File: src/rtl/approx_error_monitor.sv
// Error-statistics stage for the 8x8 approximate multiplier: three-stage pipeline
// (capture, error distance, accumulate) controlled by an IDLE/RUN/DRAIN/DONE FSM.
module approx_error_monitor #(
  parameter int N_SAMPLES = 256,
  parameter int ACC_W     = 32
) (
  input  logic             clk,
  input  logic             rst_n,
  input  logic             start,
  input  logic             in_valid,
  output logic             in_ready,
  input  logic [7:0]       a,
  input  logic [7:0]       b,
  input  logic [15:0]      r,
  output logic             busy,
  output logic             res_valid,
  input  logic             res_ready,
  output logic [ACC_W-1:0] ed_sum,
  output logic [15:0]      ed_max,
  output logic [15:0]      err_cnt
);

  typedef enum logic [1:0] {
    IDLE  = 2'd0,
    RUN   = 2'd1,
    DRAIN = 2'd2,
    DONE  = 2'd3
  } state_t;

  localparam logic [15:0] N_LIM = 16'(N_SAMPLES);

  state_t             state_r, state_s;
  logic [15:0]        cnt_r;
  logic               accept_s, clear_s;
  logic [7:0]         a1_r, b1_r;
  logic [15:0]        r1_r;
  logic               v1_r;
  logic [15:0]        exact_s;
  logic [16:0]        diff_s, neg_s;
  logic [15:0]        ed_s;
  logic [15:0]        ed2_r;
  logic               nz2_r, v2_r;
  logic [ACC_W:0]     sum_ext_s;
  logic [ACC_W-1:0]   sum_r, sum_s;
  logic [15:0]        max_r, max_s, errc_r, errc_s;

  assign accept_s = in_valid && in_ready;
  assign clear_s  = (state_r == IDLE) && start;

  // State register
  always_ff @(posedge clk or negedge rst_n) begin
    if (!rst_n) state_r <= IDLE;
    else        state_r <= state_s;
  end

  // Next-state logic
  always_comb begin
    state_s = state_r;
    case (state_r)
      IDLE:    if (start) state_s = RUN; else state_s = IDLE;
      RUN:     if (cnt_r == N_LIM) state_s = DRAIN; else state_s = RUN;
      DRAIN:   if (!v1_r && !v2_r) state_s = DONE; else state_s = DRAIN;
      DONE:    if (res_ready) state_s = IDLE; else state_s = DONE;
      default: state_s = IDLE;
    endcase
  end

  // Output decode from the state register and accept counter
  always_comb begin
    in_ready  = 1'b0;
    busy      = 1'b0;
    res_valid = 1'b0;
    case (state_r)
      IDLE:    begin end
      RUN:     begin busy = 1'b1; in_ready = (cnt_r < N_LIM); end
      DRAIN:   busy = 1'b1;
      DONE:    res_valid = 1'b1;
      default: begin end
    endcase
  end

  // Accepted-sample counter, cleared at run start
  always_ff @(posedge clk or negedge rst_n) begin
    if (!rst_n)        cnt_r <= 16'd0;
    else if (clear_s)  cnt_r <= 16'd0;
    else if (accept_s) cnt_r <= cnt_r + 16'd1;
    else               cnt_r <= cnt_r;
  end

  // S1: capture accepted operands
  always_ff @(posedge clk or negedge rst_n) begin
    if (!rst_n) begin
      a1_r <= 8'd0; b1_r <= 8'd0; r1_r <= 16'd0; v1_r <= 1'b0;
    end else if (clear_s) begin
      v1_r <= 1'b0;
    end else begin
      v1_r <= accept_s;
      if (accept_s) begin
        a1_r <= a; b1_r <= b; r1_r <= r;
      end
    end
  end

  // S2 datapath: the 17-bit signed difference keeps both error signs; |diff| fits 16 bits
  always_comb begin
    exact_s = {8'd0, a1_r} * {8'd0, b1_r};
    diff_s  = {1'b0, exact_s} - {1'b0, r1_r};
    neg_s   = 17'd0 - diff_s;
    if (diff_s[16]) ed_s = neg_s[15:0];
    else            ed_s = diff_s[15:0];
  end

  // S2 register: error distance and nonzero flag
  always_ff @(posedge clk or negedge rst_n) begin
    if (!rst_n) begin
      ed2_r <= 16'd0; nz2_r <= 1'b0; v2_r <= 1'b0;
    end else if (clear_s) begin
      v2_r <= 1'b0;
    end else begin
      v2_r  <= v1_r;
      ed2_r <= ed_s;
      nz2_r <= (ed_s != 16'd0);
    end
  end

  // S3 next values with saturation
  always_comb begin
    sum_ext_s = {1'b0, sum_r} + {{(ACC_W-15){1'b0}}, ed2_r};
    if (sum_ext_s[ACC_W]) sum_s = {ACC_W{1'b1}};
    else                  sum_s = sum_ext_s[ACC_W-1:0];
    if (ed2_r > max_r) max_s = ed2_r;
    else               max_s = max_r;
    if (nz2_r && (errc_r != 16'hFFFF)) errc_s = errc_r + 16'd1;
    else                               errc_s = errc_r;
  end

  // S3 accumulators
  always_ff @(posedge clk or negedge rst_n) begin
    if (!rst_n) begin
      sum_r <= {ACC_W{1'b0}}; max_r <= 16'd0; errc_r <= 16'd0;
    end else if (clear_s) begin
      sum_r <= {ACC_W{1'b0}}; max_r <= 16'd0; errc_r <= 16'd0;
    end else if (v2_r) begin
      sum_r <= sum_s; max_r <= max_s; errc_r <= errc_s;
    end
  end

  assign ed_sum  = sum_r;
  assign ed_max  = max_r;
  assign err_cnt = errc_r;

endmodule

File: config.mk
export PLATFORM = asap7
export DESIGN_NAME = approx_error_monitor
export DESIGN_NICKNAME = d
export VERILOG_FILES = /design/src/rtl/approx_error_monitor.sv
export SDC_FILE = /design/constraint.sdc
export NUM_CORES = 1
export LEC_CHECK = 0
export BUFFER_PORTS_ARGS = -buffer_cell BUFx4_ASAP7_75t_R
export CELL_PAD_IN_SITES_DETAIL_PLACEMENT = 1
export CELL_PAD_IN_SITES_GLOBAL_PLACEMENT = 2
export CORE_MARGIN = 2
export CORE_UTILIZATION = 37
export CORNER = TC
export DETAILED_ROUTE_END_ITERATION = 16
export HOLD_SLACK_MARGIN = 6.0
export PLACE_DENSITY = 0.88
export SLEW_MARGIN = 40
export SYNTH_ARGS = -nofsm -noshare
export SYNTH_HDL_FRONTEND = slang
export SYNTH_SLANG_ARGS = --single-unit
File: constraint.sdc
# times in ps, capacitances in fF
create_clock -name clk -period 740 [get_ports clk]
set_input_delay 0 -clock clk [delete_from_list [all_inputs] [get_ports clk]]
set_output_delay 0 -clock clk [all_outputs]
set_load 10 [all_outputs]
Word-level counts from Yosys, hierarchy flattened
Cells that the tools add are included.
{ "totals": {"regBits": 133, "out_inout_bits": 67, "input_bits": 37, "word_cells": 64} }
{ "classes": {"mul": 1, "n_addsub": 5, "reduce_logical": 16, "magnitude_cmp": 2, "n_eq_ne": 5, "n_bitwise": 1, "muxes": 22} }
{ "ops": {"columns": ["cell", "count"], "rows": [
  ["two-way mux 16 bit", 9],
  ["two-way mux 32 bit", 3],
  ["adder 32 x 16 -> 33 bit", 1],
  ["adder 16 x 1 -> 16 bit, second input constant", 2],
  ["subtractor 16 x 16 -> 17 bit", 1],
  ["== test 16 x 9 -> 1 bit, second input constant", 1],
  ["> comparator 16 bit", 1],
  ["< comparator 16 x 9 -> 1 bit, second input constant", 1],
  ["multiplier 8 x 8 -> 16 bit", 1],
  ["!= test 16 bit, second input constant", 1],
  ["nonzero test 16 bit", 1],
  ["subtractor 1 x 16 -> 16 bit, first input constant", 1],
  ["case mux 2 bit (4 select lines)", 1],
  ["nonzero test 2 bit", 4],
  ["two-way mux 1 bit", 7],
  ["AND reduction 2 bit", 3],
  ["== test 2 bit, second input constant", 2],
  ["logical AND 1 bit", 4],
  ["two-way mux 2 bit", 2],
  ["== test 2 x 1 -> 1 bit, second input constant", 1],
  ["logical NOT 1 bit", 2],
  ["logical NOT 2 bit", 1],
  ["OR reduction 2 bit", 1],
  ["NOT 1 bit", 1]
]} }

Depth between registers and ports, before layout
Gate-level depths: netlist of run 1.
{ "depth": {"ltp_word": 5, "ltp_mapped": 21, "ltp_nobuf": 19} }

Worst setup path after synthesis of run 1
OpenSTA, ideal clock, no wires.
{ "synth_timing": {"path_type": "reg2reg", "from": "register b1_r[1]", "to": "register ed2_r[15]", "n_path_buf": 1, "path_slack_ps": -31.6, "stages_incl_launch_ff": 21, "synth_period_minus_slack_ps": 771.6, "arrival_time_ps": 752.7, "path_cell_list": "DFFASRHQNx1 BUFx2 NOR2x1 XNOR2x2 XNOR2x2 XNOR2x2 XOR2x2 FAx1 FAx1 FAx1 MAJx2 OA21x2 OA21x2 OAI21x1 OA211x2 OR4x1 XNOR2x2 AND5x1 AO21x1 XOR2x1 OA21x2"} }
{ "synth_between": {"elab_chain_len": 4} }
{ "synth_rtl": {"columns": ["item", "line", "source"], "rows": [
  ["from (decl)", "35", "logic [7:0] a1_r, b1_r;"],
  ["from (signal assigned)", "93", "a1_r <= 8'd0; b1_r <= 8'd0; r1_r <= 16'd0; v1_r <= 1'b0;"],
  ["from (signal assigned)", "99", "a1_r <= a; b1_r <= b; r1_r <= r;"],
  ["multiplier 8 x 8 -> 16 bit (*)", "106", "exact_s = {8'd0, a1_r} * {8'd0, b1_r};"],
  ["subtractor 16 x 16 -> 17 bit (*)", "107", "diff_s = {1'b0, exact_s} - {1'b0, r1_r};"],
  ["subtractor 1 x 16 -> 16 bit", "108", "neg_s = 17'd0 - diff_s;"],
  ["two-way mux 16 bit (*)", "109", "if (diff_s[16]) ed_s = neg_s[15:0];"],
  ["to (signal assigned)", "121", "ed2_r <= ed_s;"],
  ["to (decl)", "41", "logic [15:0] ed2_r;"]
]} }
Every way passes the cells marked *; elsewhere a longest branch is shown, timed or not.
A chain may end at the register's enable or synchronous reset.

Final worst setup path of run 1
{ "layout_timing": {"from": "register b1_r[2]", "to": "register ed2_r[15]"} }
Same word-level chain as after synthesis.

==> results.sh, run 1 <==
export IMPL_max_freq_mhz=1360
export IMPL_min_path_type="input port to async pin"
export IMPL_crit_required_ps=809
export IMPL_gr_total_overflow=0
export IMPL_maxCapViolCount=0
export IMPL_cpMostUsedCell="XNOR2x2"
export IMPL_relSlewSlack=0.486
export IMPL_tightestPinTransition_ps=164
export IMPL_synth_area_leaders="DFFASRHQNx1, XNOR2x2, FAx1, NOR2x1, INVx1"
export IMPL_vias_per_cell=6.51
export IMPL_fin_nets=1690
export IMPL_gr_usage_all_layers=0.0729
export IMPL_ys_seq_elements=133
export IMPL_synthToLayoutAreaGrowth_pct=29.3
export IMPL_drc=0
export IMPL_drive_gt1_frac=0.447
export IMPL_critPathArrivalTime_ps=805
export IMPL_critPathMaxFanout=6
export IMPL_core_area_um2=404
export IMPL_cts_buffers_inserted=17
export IMPL_place_port_buffers=103
export IMPL_die_area_um2=590
export IMPL_wl_per_cell_um=2.03
export IMPL_start_util=0.378
export IMPL_grt_start_max_net_pins=67
export IMPL_clock_tree_htree_level_count=4
export IMPL_async_reset_ff_frac=1.00
export IMPL_tns_ps=0
export IMPL_yosysSeqAreaShare=0.331
export IMPL_period_share=0.995
export IMPL_cp_cell_sequence="NOR2x1 -> XNOR2x2 -> XNOR2x2 -> XNOR2x2 -> XOR2x2 -> FAx1 -> BUFx3 -> FAx1 -> FAx1 -> MAJx2 -> OA21x2 -> OA21x2 -> OAI21x1 -> OA211x2 -> OR4x1 -> XNOR2x2 -> AND5x2 -> AO21x1 -> XOR2x1 -> OA21x2"
export IMPL_setup_ws_ps=3.95
export IMPL_netlist_area_um2=152
export IMPL_path_clk_slew_ps=18
export IMPL_reg2reg_slack_ps=4
export IMPL_drtIter0Drc=302
export IMPL_worstSetupPathType="flip-flop to flip-flop"
export IMPL_grt_pass1_vias=11044
export IMPL_slew_violations=0
export IMPL_routabilityCongestion=0.559
export IMPL_die_width_um=24.3
export IMPL_grt_setup_unrepaired="yes"
export IMPL_timing_final_hold_violations=0
export IMPL_skew_ps=7.53
export IMPL_vias=11510
export IMPL_wirelength_mm=3.59
export IMPL_core_rowCount=74
export IMPL_insertedDiodeCount=0
export IMPL_ys_flop_type="DFFASRHQNx1"
export IMPL_yosys_warnings=1
export IMPL_start_kind="flip-flop"
export IMPL_final_common_cell="INVx1"
export IMPL_post_route_min_period_ps=736
export IMPL_regArea_um2=50.4
export IMPL_status="complete, no violations"
export IMPL_finalSetupViolations=0
export IMPL_hpwlAfterDp_mm=2.53
export IMPL_io_pins=104
export IMPL_cts_sinks=133
export IMPL_netlist_top_cell_by_area="DFFASRHQNx1"
export IMPL_multi_input_area_um2=89.9
export IMPL_clk_latency_ps=89
export IMPL_postRouteAntennaNets=0
export IMPL_cp_end_kind="flip-flop"
export IMPL_tritoncts="done"
export IMPL_clockBufferDepth=2
export IMPL_root_buffer="BUFx4"
export IMPL_layout_common_cells="INVx1, BUFx2, DFFASRHQNx1, TIEHIx1, BUFx4"
export IMPL_slowest_stage="DFFASRHQNx1"
export IMPL_grt_pass1_wl_mm=5.66
export IMPL_synth_top_area_frac=0.331
export IMPL_first_pass_iters=4
export IMPL_slowest_delay_ps=88
export IMPL_die_height_um=24.3
export IMPL_synth_cells=1150
export IMPL_syn_area_per_cell_um2=0.133
export IMPL_fillCellCount=2731
export IMPL_yosysUniqueCellTypes=44
export IMPL_place_ws_ps=-29.3
routing by layer:
metal,vias to the layer above,global-route usage,routed length (um)
M7,-,0,1
M1,4413,-,-
M5,2,0.0188,101
M3,435,0.157,1890
M2,6567,0.157,1360
M4,91,0.0207,242
M6,2,0,0
metrics by stage:
step / util / instance area, um^2 / instances / hold WS [ps]
CTS: 0.477 / 193 / 1723 / 7.79
global placement: 0.426 / 172 / 1508 / 14.0
floorplan: - / 159 / 1282 / -21.2
detailed placement: 0.431 / 174 / 1516 / 14.0
finish: 0.488 / 197 / 1767 / 9.89
global route: 0.488 / 197 / 1767 / 8.75
Yosys cell counts (4+ instances only):
| cell type | n |
|---|---|
| XNOR2x2 | 75 |
| OR4x1 | 14 |
| OA31x2 | 4 |
| AO21x1 | 73 |
| INVx1 | 167 |
| AND5x1 | 5 |
| FAx1 | 47 |
| BUFx2 | 55 |
| MAJx2 | 35 |
| AO221x1 | 5 |
| XOR2x2 | 32 |
| AND4x1 | 6 |
| AOI21x1 | 16 |
| BUFx6f | 6 |
| OR2x2 | 49 |
| OR3x1 | 46 |
| DFFASRHQNx1 | 133 |
| AND3x2 | 4 |
| NAND2x1 | 62 |
| OR5x1 | 7 |
| OA21x2 | 24 |
| AND3x1 | 45 |
| OAI21x1 | 31 |
| AO22x1 | 4 |
| AOI211x1 | 4 |
| NOR2x1 | 97 |
| AND2x2 | 40 |
| OA211x2 | 40 |
area by class of cell:
class                           instances  share of cell area
Clock buffer                           19              0.0185
Inverter                              170              0.0383
Tie cell                              133              0.0295
Sequential cell                       133               0.256
Multi-Input combinational cell        783               0.456
Timing Repair Buffer                  368               0.168
Tap cell                              148              0.0219
Clock inverter                         13              0.0112
final timing paths:
path	startpoint	to	depth (start not counted)
max	b1_r[2]$_DFFE_PN0P_	ed2_r[15]$_DFFE_PN0N_	20
min	rst_n	r1_r[10]$_DFFE_PN0P_	6
max reg2reg	b1_r[2]$_DFFE_PN0P_	ed2_r[15]$_DFFE_PN0N_	20
min reg2reg	v1_r$_DFF_PN0_	v2_r$_DFF_PN0_	1
max in group asynchronous	rst_n	ed_sum[2]$_DFFE_PN0P_	9
min in group clk	in_valid	r1_r[10]$_DFFE_PN0P_	6
cells by family after synthesis:
group	Yosys count	synth area share
AND/OR/NAND/NOR	380	0.225
adder cells (fa/ha/maj)	82	0.0931
XOR/XNOR	109	0.115
buffers and inverters	233	0.0825
flip-flops	133	0.331
other	1	0.000287
AO/OA/AOI/OAI	212	0.154
state kept, by name, summed over array words and instances (netlist names):
name / flops
v1_r: 1
v2_r: 1
cnt_r: 16
state_r: 2
b1_r: 8
nz2_r: 1
ed_max: 16
err_cnt: 16
r1_r: 16
ed_sum: 32
a1_r: 8
ed2_r: 16
repair_timing:
item	4_1_cts	5_1_grt
cloned	0	3
setup buffers	15	39
hold endpoints to repair	130	6
endpoints found under the setup margin	12	16
resized for setup	0	14
pin swaps	10	35
hold buffers	160	2
worst max-delay path, delay by kind of cell, from the launching register on:
kind            cells  cell delay (ps)
xor+xnor            6              202
compound gates      6              142
buf+inv             1               27
flops               1               88
simple gates        3              106
fa+ha+maj           4              153
Power of run 1 is not shown: default switching activity piles up to over one toggle a cycle in this logic, so the estimate is an artifact.
==> run 2: changes to the inputs <==
RECOVER_POWER = 100   (was not set)
==> results.sh, run 2 (synthesis gave the netlist of run 1 again) <==
export IMPL_status="complete, no violations"
export IMPL_critPathBufInv=1
export IMPL_slew_violations=0
export IMPL_m3_length_mm=1.89
export IMPL_layout_common_cells="BUFx2, INVx1, DFFASRHQNx1, TIEHIx1, NOR2x1"
export IMPL_r2r_cells=20
export IMPL_fin_hold_ws_ps=8.29
export IMPL_wl_per_cell_um=2.03
export IMPL_gr_total_overflow=0
export IMPL_clk_latency_ps=89
export IMPL_io_pins=104
export IMPL_clock_tree_htree_level_count=4
export IMPL_placed_area_um2=174
export IMPL_clockBufferDepth=2
export IMPL_tightestPinTransition_ps=247
export IMPL_hpwlAfterDp_mm=2.53
export IMPL_r2r_start="b1_r[2]$_DFFE_PN0P_"
export IMPL_slowest_delay_ps=88
export IMPL_drc=0
export IMPL_period_share=0.995
export IMPL_timing_final_hold_violations=0
export IMPL_wirelength_mm=3.59
export IMPL_crit_family="XOR/XNOR gates"
export IMPL_cp_cell_sequence="NOR2x1 -> XNOR2x2 -> XNOR2x2 -> XNOR2x2 -> XOR2x2 -> FAx1 -> BUFx3 -> FAx1 -> FAx1 -> MAJx2 -> OA21x2 -> OA21x2 -> OAI21x1 -> OA211x2 -> OR4x1 -> XNOR2x2 -> AND5x2 -> AO21x1 -> XOR2x1 -> OA21x2"
export IMPL_grt_pass1_wl_mm=5.66
export IMPL_root_buffer="BUFx4"
export IMPL_drtIter0Drc=309
export IMPL_postRouteAntennaNets=0
export IMPL_max_freq_mhz=1360
export IMPL_place_ws_ps=-29.3
export IMPL_insertedDiodeCount=0
export IMPL_vias_per_cell=6.53
export IMPL_routabilityCongestion=0.559
export IMPL_gr_usage_all_layers=0.0729
export IMPL_slowest_stage="DFFASRHQNx1"
export IMPL_path_clk_slew_ps=17
export IMPL_grt_pass1_vias=11044
export IMPL_setup_ws_ps=4.01
export IMPL_dpl_cell_count=1516
export IMPL_final_common_cell="BUFx2"
export IMPL_core_area_um2=404
export IMPL_grt_setup_unrepaired="yes"
export IMPL_start_util=0.378
export IMPL_critPathMaxFanout=6
export IMPL_cts_sinks=133
export IMPL_final_cells=1767
export IMPL_cpMostUsedCell="XNOR2x2"
export IMPL_tritoncts="done"
export IMPL_post_route_min_period_ps=736
export IMPL_critPathArrivalTime_ps=806
export IMPL_maxCapViolCount=0
export IMPL_vias=11532
export IMPL_design_area_um2=194
export IMPL_wl_m2_mm=1.37
export IMPL_synthToLayoutAreaGrowth_pct=27.0
export IMPL_finalSetupViolations=0
export IMPL_relSlewSlack=0.227
export IMPL_reg2reg_slack_ps=4
export IMPL_die_area_um2=590
export IMPL_grt_start_max_net_pins=67
export IMPL_crit_required_ps=810
export IMPL_die_height_um=24.3
export IMPL_place_port_buffers=103
export IMPL_fin_nets=1690
export IMPL_min_path_type="input port to async pin"
export IMPL_skew_ps=7.55
export IMPL_cts_buffers_inserted=17
export IMPL_fillCellCount=2746
export IMPL_core_rowCount=74
export IMPL_worstSetupPathType="flip-flop to flip-flop"
export IMPL_largest_register_ffs=32
export IMPL_rr_endpoint="ed2_r[15]$_DFFE_PN0N_"
export IMPL_cp_end_kind="flip-flop"
export IMPL_drive_gt1_frac=0.445
export IMPL_route_m4_wl_um=233
export IMPL_first_pass_iters=4
export IMPL_start_kind="flip-flop"
export IMPL_die_width_um=24.3
[run 2: worst max path at each step]
stage / start / end / slack (ps) / cells past startpoint
floorplan: b1_r[1]$_DFFE_PN0P_ / ed2_r[13]$_DFFE_PN0N_ / -5 / 21
global placement: a1_r[3]$_DFFE_PN0P_ / ed2_r[15]$_DFFE_PN0N_ / -18 / 20
detailed placement: a1_r[3]$_DFFE_PN0P_ / ed2_r[15]$_DFFE_PN0N_ / -29 / 20
CTS: b1_r[1]$_DFFE_PN0P_ / ed2_r[15]$_DFFE_PN0N_ / 0.2 / 21
global route: b1_r[2]$_DFFE_PN0P_ / ed2_r[15]$_DFFE_PN0N_ / -20 / 20
finish: b1_r[2]$_DFFE_PN0P_ / ed2_r[15]$_DFFE_PN0N_ / 4 / 20
[run 2: per-stage QoR]
| step | util | setup TNS, ps |
|---|---|---|
| finish | 0.480 | 0 |
| global route | 0.480 | -120 |
| CTS | 0.477 | 0 |
| detailed placement | 0.431 | -58.4 |
| global placement | 0.426 | -19.1 |
| floorplan | - | -9.07 |
[run 2: cell type report]
class,count,area (um^2),area share
Multi-Input combinational cell,783,89.8,0.464
Sequential cell,133,50.4,0.260
Timing Repair Buffer,368,29.8,0.154
Inverter,170,7.52,0.0389
Tie cell,133,5.82,0.0301
Tap cell,148,4.32,0.0223
Clock buffer,19,3.65,0.0188
Clock inverter,13,2.20,0.0114
[run 2: worst reg2reg max path: stages, from the launching register on]
cell and delay [ps]:
DFFASRHQNx1 88, NOR2x1 30, XNOR2x2 41, XNOR2x2 30
XNOR2x2 38, XOR2x2 37, FAx1 54, BUFx3 27
FAx1 29, FAx1 38, MAJx2 33, OA21x2 22
OA21x2 23, OAI21x1 14, OA211x2 37, OR4x1 41
XNOR2x2 34, AND5x2 35, AO21x1 25, XOR2x1 22
OA21x2 22
[run 2: repair_timing]
item / CTS / global route
resized for setup: 0 / 14
gates cloned: 0 / 3
hold buffers: 160 / 2
setup buffers: 15 / 39
setup endpoints to repair: 12 / 16
pin swaps: 10 / 35
hold endpoints to repair: 130 / 6
[run 2: metal layers]
metal / up-vias / share of wire / track usage
M1: 4413 / - / -
M2: 6616 / 0.38 / 0.157
M3: 417 / 0.53 / 0.157
M4: 86 / 0.065 / 0.0207
M5: 0 / 0.028 / 0.0188
M6: 0 / 0 / 0
M7: - / 0 / 0
Power of run 2 is left out for the same reason.
==> run 3: changes to the inputs <==
GPL_TIMING_DRIVEN = 0   (was not set)
clock period = 630 ps   (was 740 ps; I/O delays follow)
==> results.sh, run 3 (synthesis gave the netlist of run 1 again) <==
export IMPL_die_width_um=24.3
export IMPL_finalSetupViolations=16
export IMPL_timing_final_hold_violations=0
export IMPL_vias_per_cell=6.57
export IMPL_wirelength_mm=3.80
export IMPL_start_util=0.378
export IMPL_route_m4_wl_um=253
export IMPL_drtIter0Drc=245
export IMPL_path_clk_slew_ps=17
export IMPL_relSlewSlack=0.257
export IMPL_m3_length_mm=2.03
export IMPL_gr_total_overflow=0
export IMPL_place_port_buffers=103
export IMPL_critPathLaunch="a1_r[1]$_DFFE_PN0P_"
export IMPL_synthToLayoutAreaGrowth_pct=26.8
export IMPL_insertedDiodeCount=0
export IMPL_critPathMaxFanout=5
export IMPL_hpwlAfterDp_mm=2.72
export IMPL_design_area_um2=193
export IMPL_min_path_type="input port to flip-flop"
export IMPL_wl_m2_mm=1.44
export IMPL_core_rowCount=74
export IMPL_cts_sinks=133
export IMPL_cts_buffers_inserted=17
export IMPL_largest_register_ffs=32
export IMPL_maxCapViolCount=0
export IMPL_clock_tree_htree_level_count=4
export IMPL_tightestPinTransition_ps=238
export IMPL_final_common_cell="BUFx2"
export IMPL_final_cells=1773
export IMPL_rr_endpoint="ed2_r[15]$_DFFE_PN0N_"
export IMPL_grt_start_max_net_pins=52
export IMPL_core_area_um2=404
export IMPL_reg2reg_slack_ps=-116
export IMPL_period_share=1.18
export IMPL_die_area_um2=590
export IMPL_clockBufferDepth=2
export IMPL_die_height_um=24.3
export IMPL_max_freq_mhz=1340
export IMPL_critPathArrivalTime_ps=812
export IMPL_setup_ws_ps=-116
export IMPL_io_pins=104
export IMPL_status="finished with violations"
export IMPL_slew_violations=0
export IMPL_gr_usage_all_layers=0.0783
export IMPL_drc=0
export IMPL_violations="negative setup slack"
export IMPL_vias=11656
export IMPL_post_route_min_period_ps=746
export IMPL_clk_latency_ps=88
export IMPL_first_pass_iters=4
export IMPL_start_kind="flip-flop"
export IMPL_dpl_cell_count=1535
export IMPL_r2r_cells=22
export IMPL_worstSetupPathType="flip-flop to flip-flop"
export IMPL_r2r_start="a1_r[1]$_DFFE_PN0P_"
export IMPL_grt_pass1_vias=11409
export IMPL_wl_per_cell_um=2.14
export IMPL_grt_setup_unrepaired="yes"
export IMPL_postRouteAntennaNets=0
export IMPL_crit_required_ps=696
export IMPL_layout_common_cells="BUFx2, INVx1, DFFASRHQNx1, TIEHIx1, NOR2x1"
export IMPL_cp_end_kind="flip-flop"
export IMPL_drive_gt1_frac=0.446
export IMPL_fin_nets=1696
export IMPL_placed_area_um2=175
export IMPL_endpoint="ed2_r[15]$_DFFE_PN0N_"
export IMPL_skew_ps=6.97
export IMPL_root_buffer="BUFx4"
export IMPL_tritoncts="done"
export IMPL_grt_pass1_wl_mm=6.03
export IMPL_routabilityCongestion=0.578
## run 3: worst min-delay path by stage
stage                from             endpoint  depth (start not counted)  slack (ps)
CTS                  b[4]  b1_r[4]$_DFFE_PN0P_                          6           6
global placement     r[6]  r1_r[6]$_DFFE_PN0P_                          2          32
detailed placement  rst_n  b1_r[6]$_DFFE_PN0P_                          1           5
finish               b[3]  b1_r[3]$_DFFE_PN0P_                          6          11
global route         b[3]  b1_r[3]$_DFFE_PN0P_                          6           7
floorplan           rst_n  a1_r[0]$_DFFE_PN0P_                          0         -21
## run 3: what timing repair did
| action | CTS | global route |
|---|---|---|
| setup endpoints to repair | 16 | 16 |
| endpoints found under the hold margin | 151 | 1 |
| pin swaps | 33 | 3 |
| gates resized for setup | 15 | 1 |
| setup buffers | 47 | 6 |
| hold buffers | 152 | 1 |
## run 3: routing by layer
layer | vias up | track usage | part of all wire
M1 | 4423 | - | -
M2 | 6684 | 0.169 | 0.38
M3 | 478 | 0.175 | 0.53
M4 | 71 | 0.0196 | 0.067
M5 | 0 | 0.0129 | 0.020
M6 | 0 | 0 | 0
M7 | - | 0 | 0
## run 3: stage by stage
| step | hold WS, ps | TNS (ps) | util | setup WS, ps |
|---|---|---|---|---|
| 6_report | 11.3 | -1695 | 0.479 | -116 |
| 5_1_grt | 7.37 | -2091 | 0.479 | -143 |
| 4_1_cts | 6.04 | -1518 | 0.485 | -105 |
| 3_5_place_dp | 4.65 | -2580 | 0.433 | -187 |
| 3_3_place_gp | 32.4 | -2409 | 0.430 | -175 |
| 2_1_floorplan | -21.2 | -1539 | - | -114 |
## run 3: critical path, cell delays in order (launching register included)
cell and delay (ps):
DFFASRHQNx1 66, BUFx6f 26, BUFx3 19, BUFx3 21
OR2x2 25, MAJx2 26, INVx1 12, XNOR2x2 39
XOR2x2 36, FAx1 48, BUFx3 26, FAx1 28
BUFx3 29, MAJx2 27, MAJx2 30, XOR2x2 37
AND4x1 31, AND3x2 38, AND3x2 41, AND5x2 46
AO21x1 25, XOR2x1 22, OA21x2 22
## run 3: final cells by class
class                   instances  area (um^2)
flip-flops and latches        133         50.4
fillers                      2780          210
repair buffers                311         24.8
plain buffers                  63         5.51
multi-input cells             783         89.8
clock buffers                  23         4.20
clock inverters                 9        0.816
well taps                     148         4.32
inverters                     170         7.51
tie cells                     133         5.82
Power of run 3 is left out for the same reason.
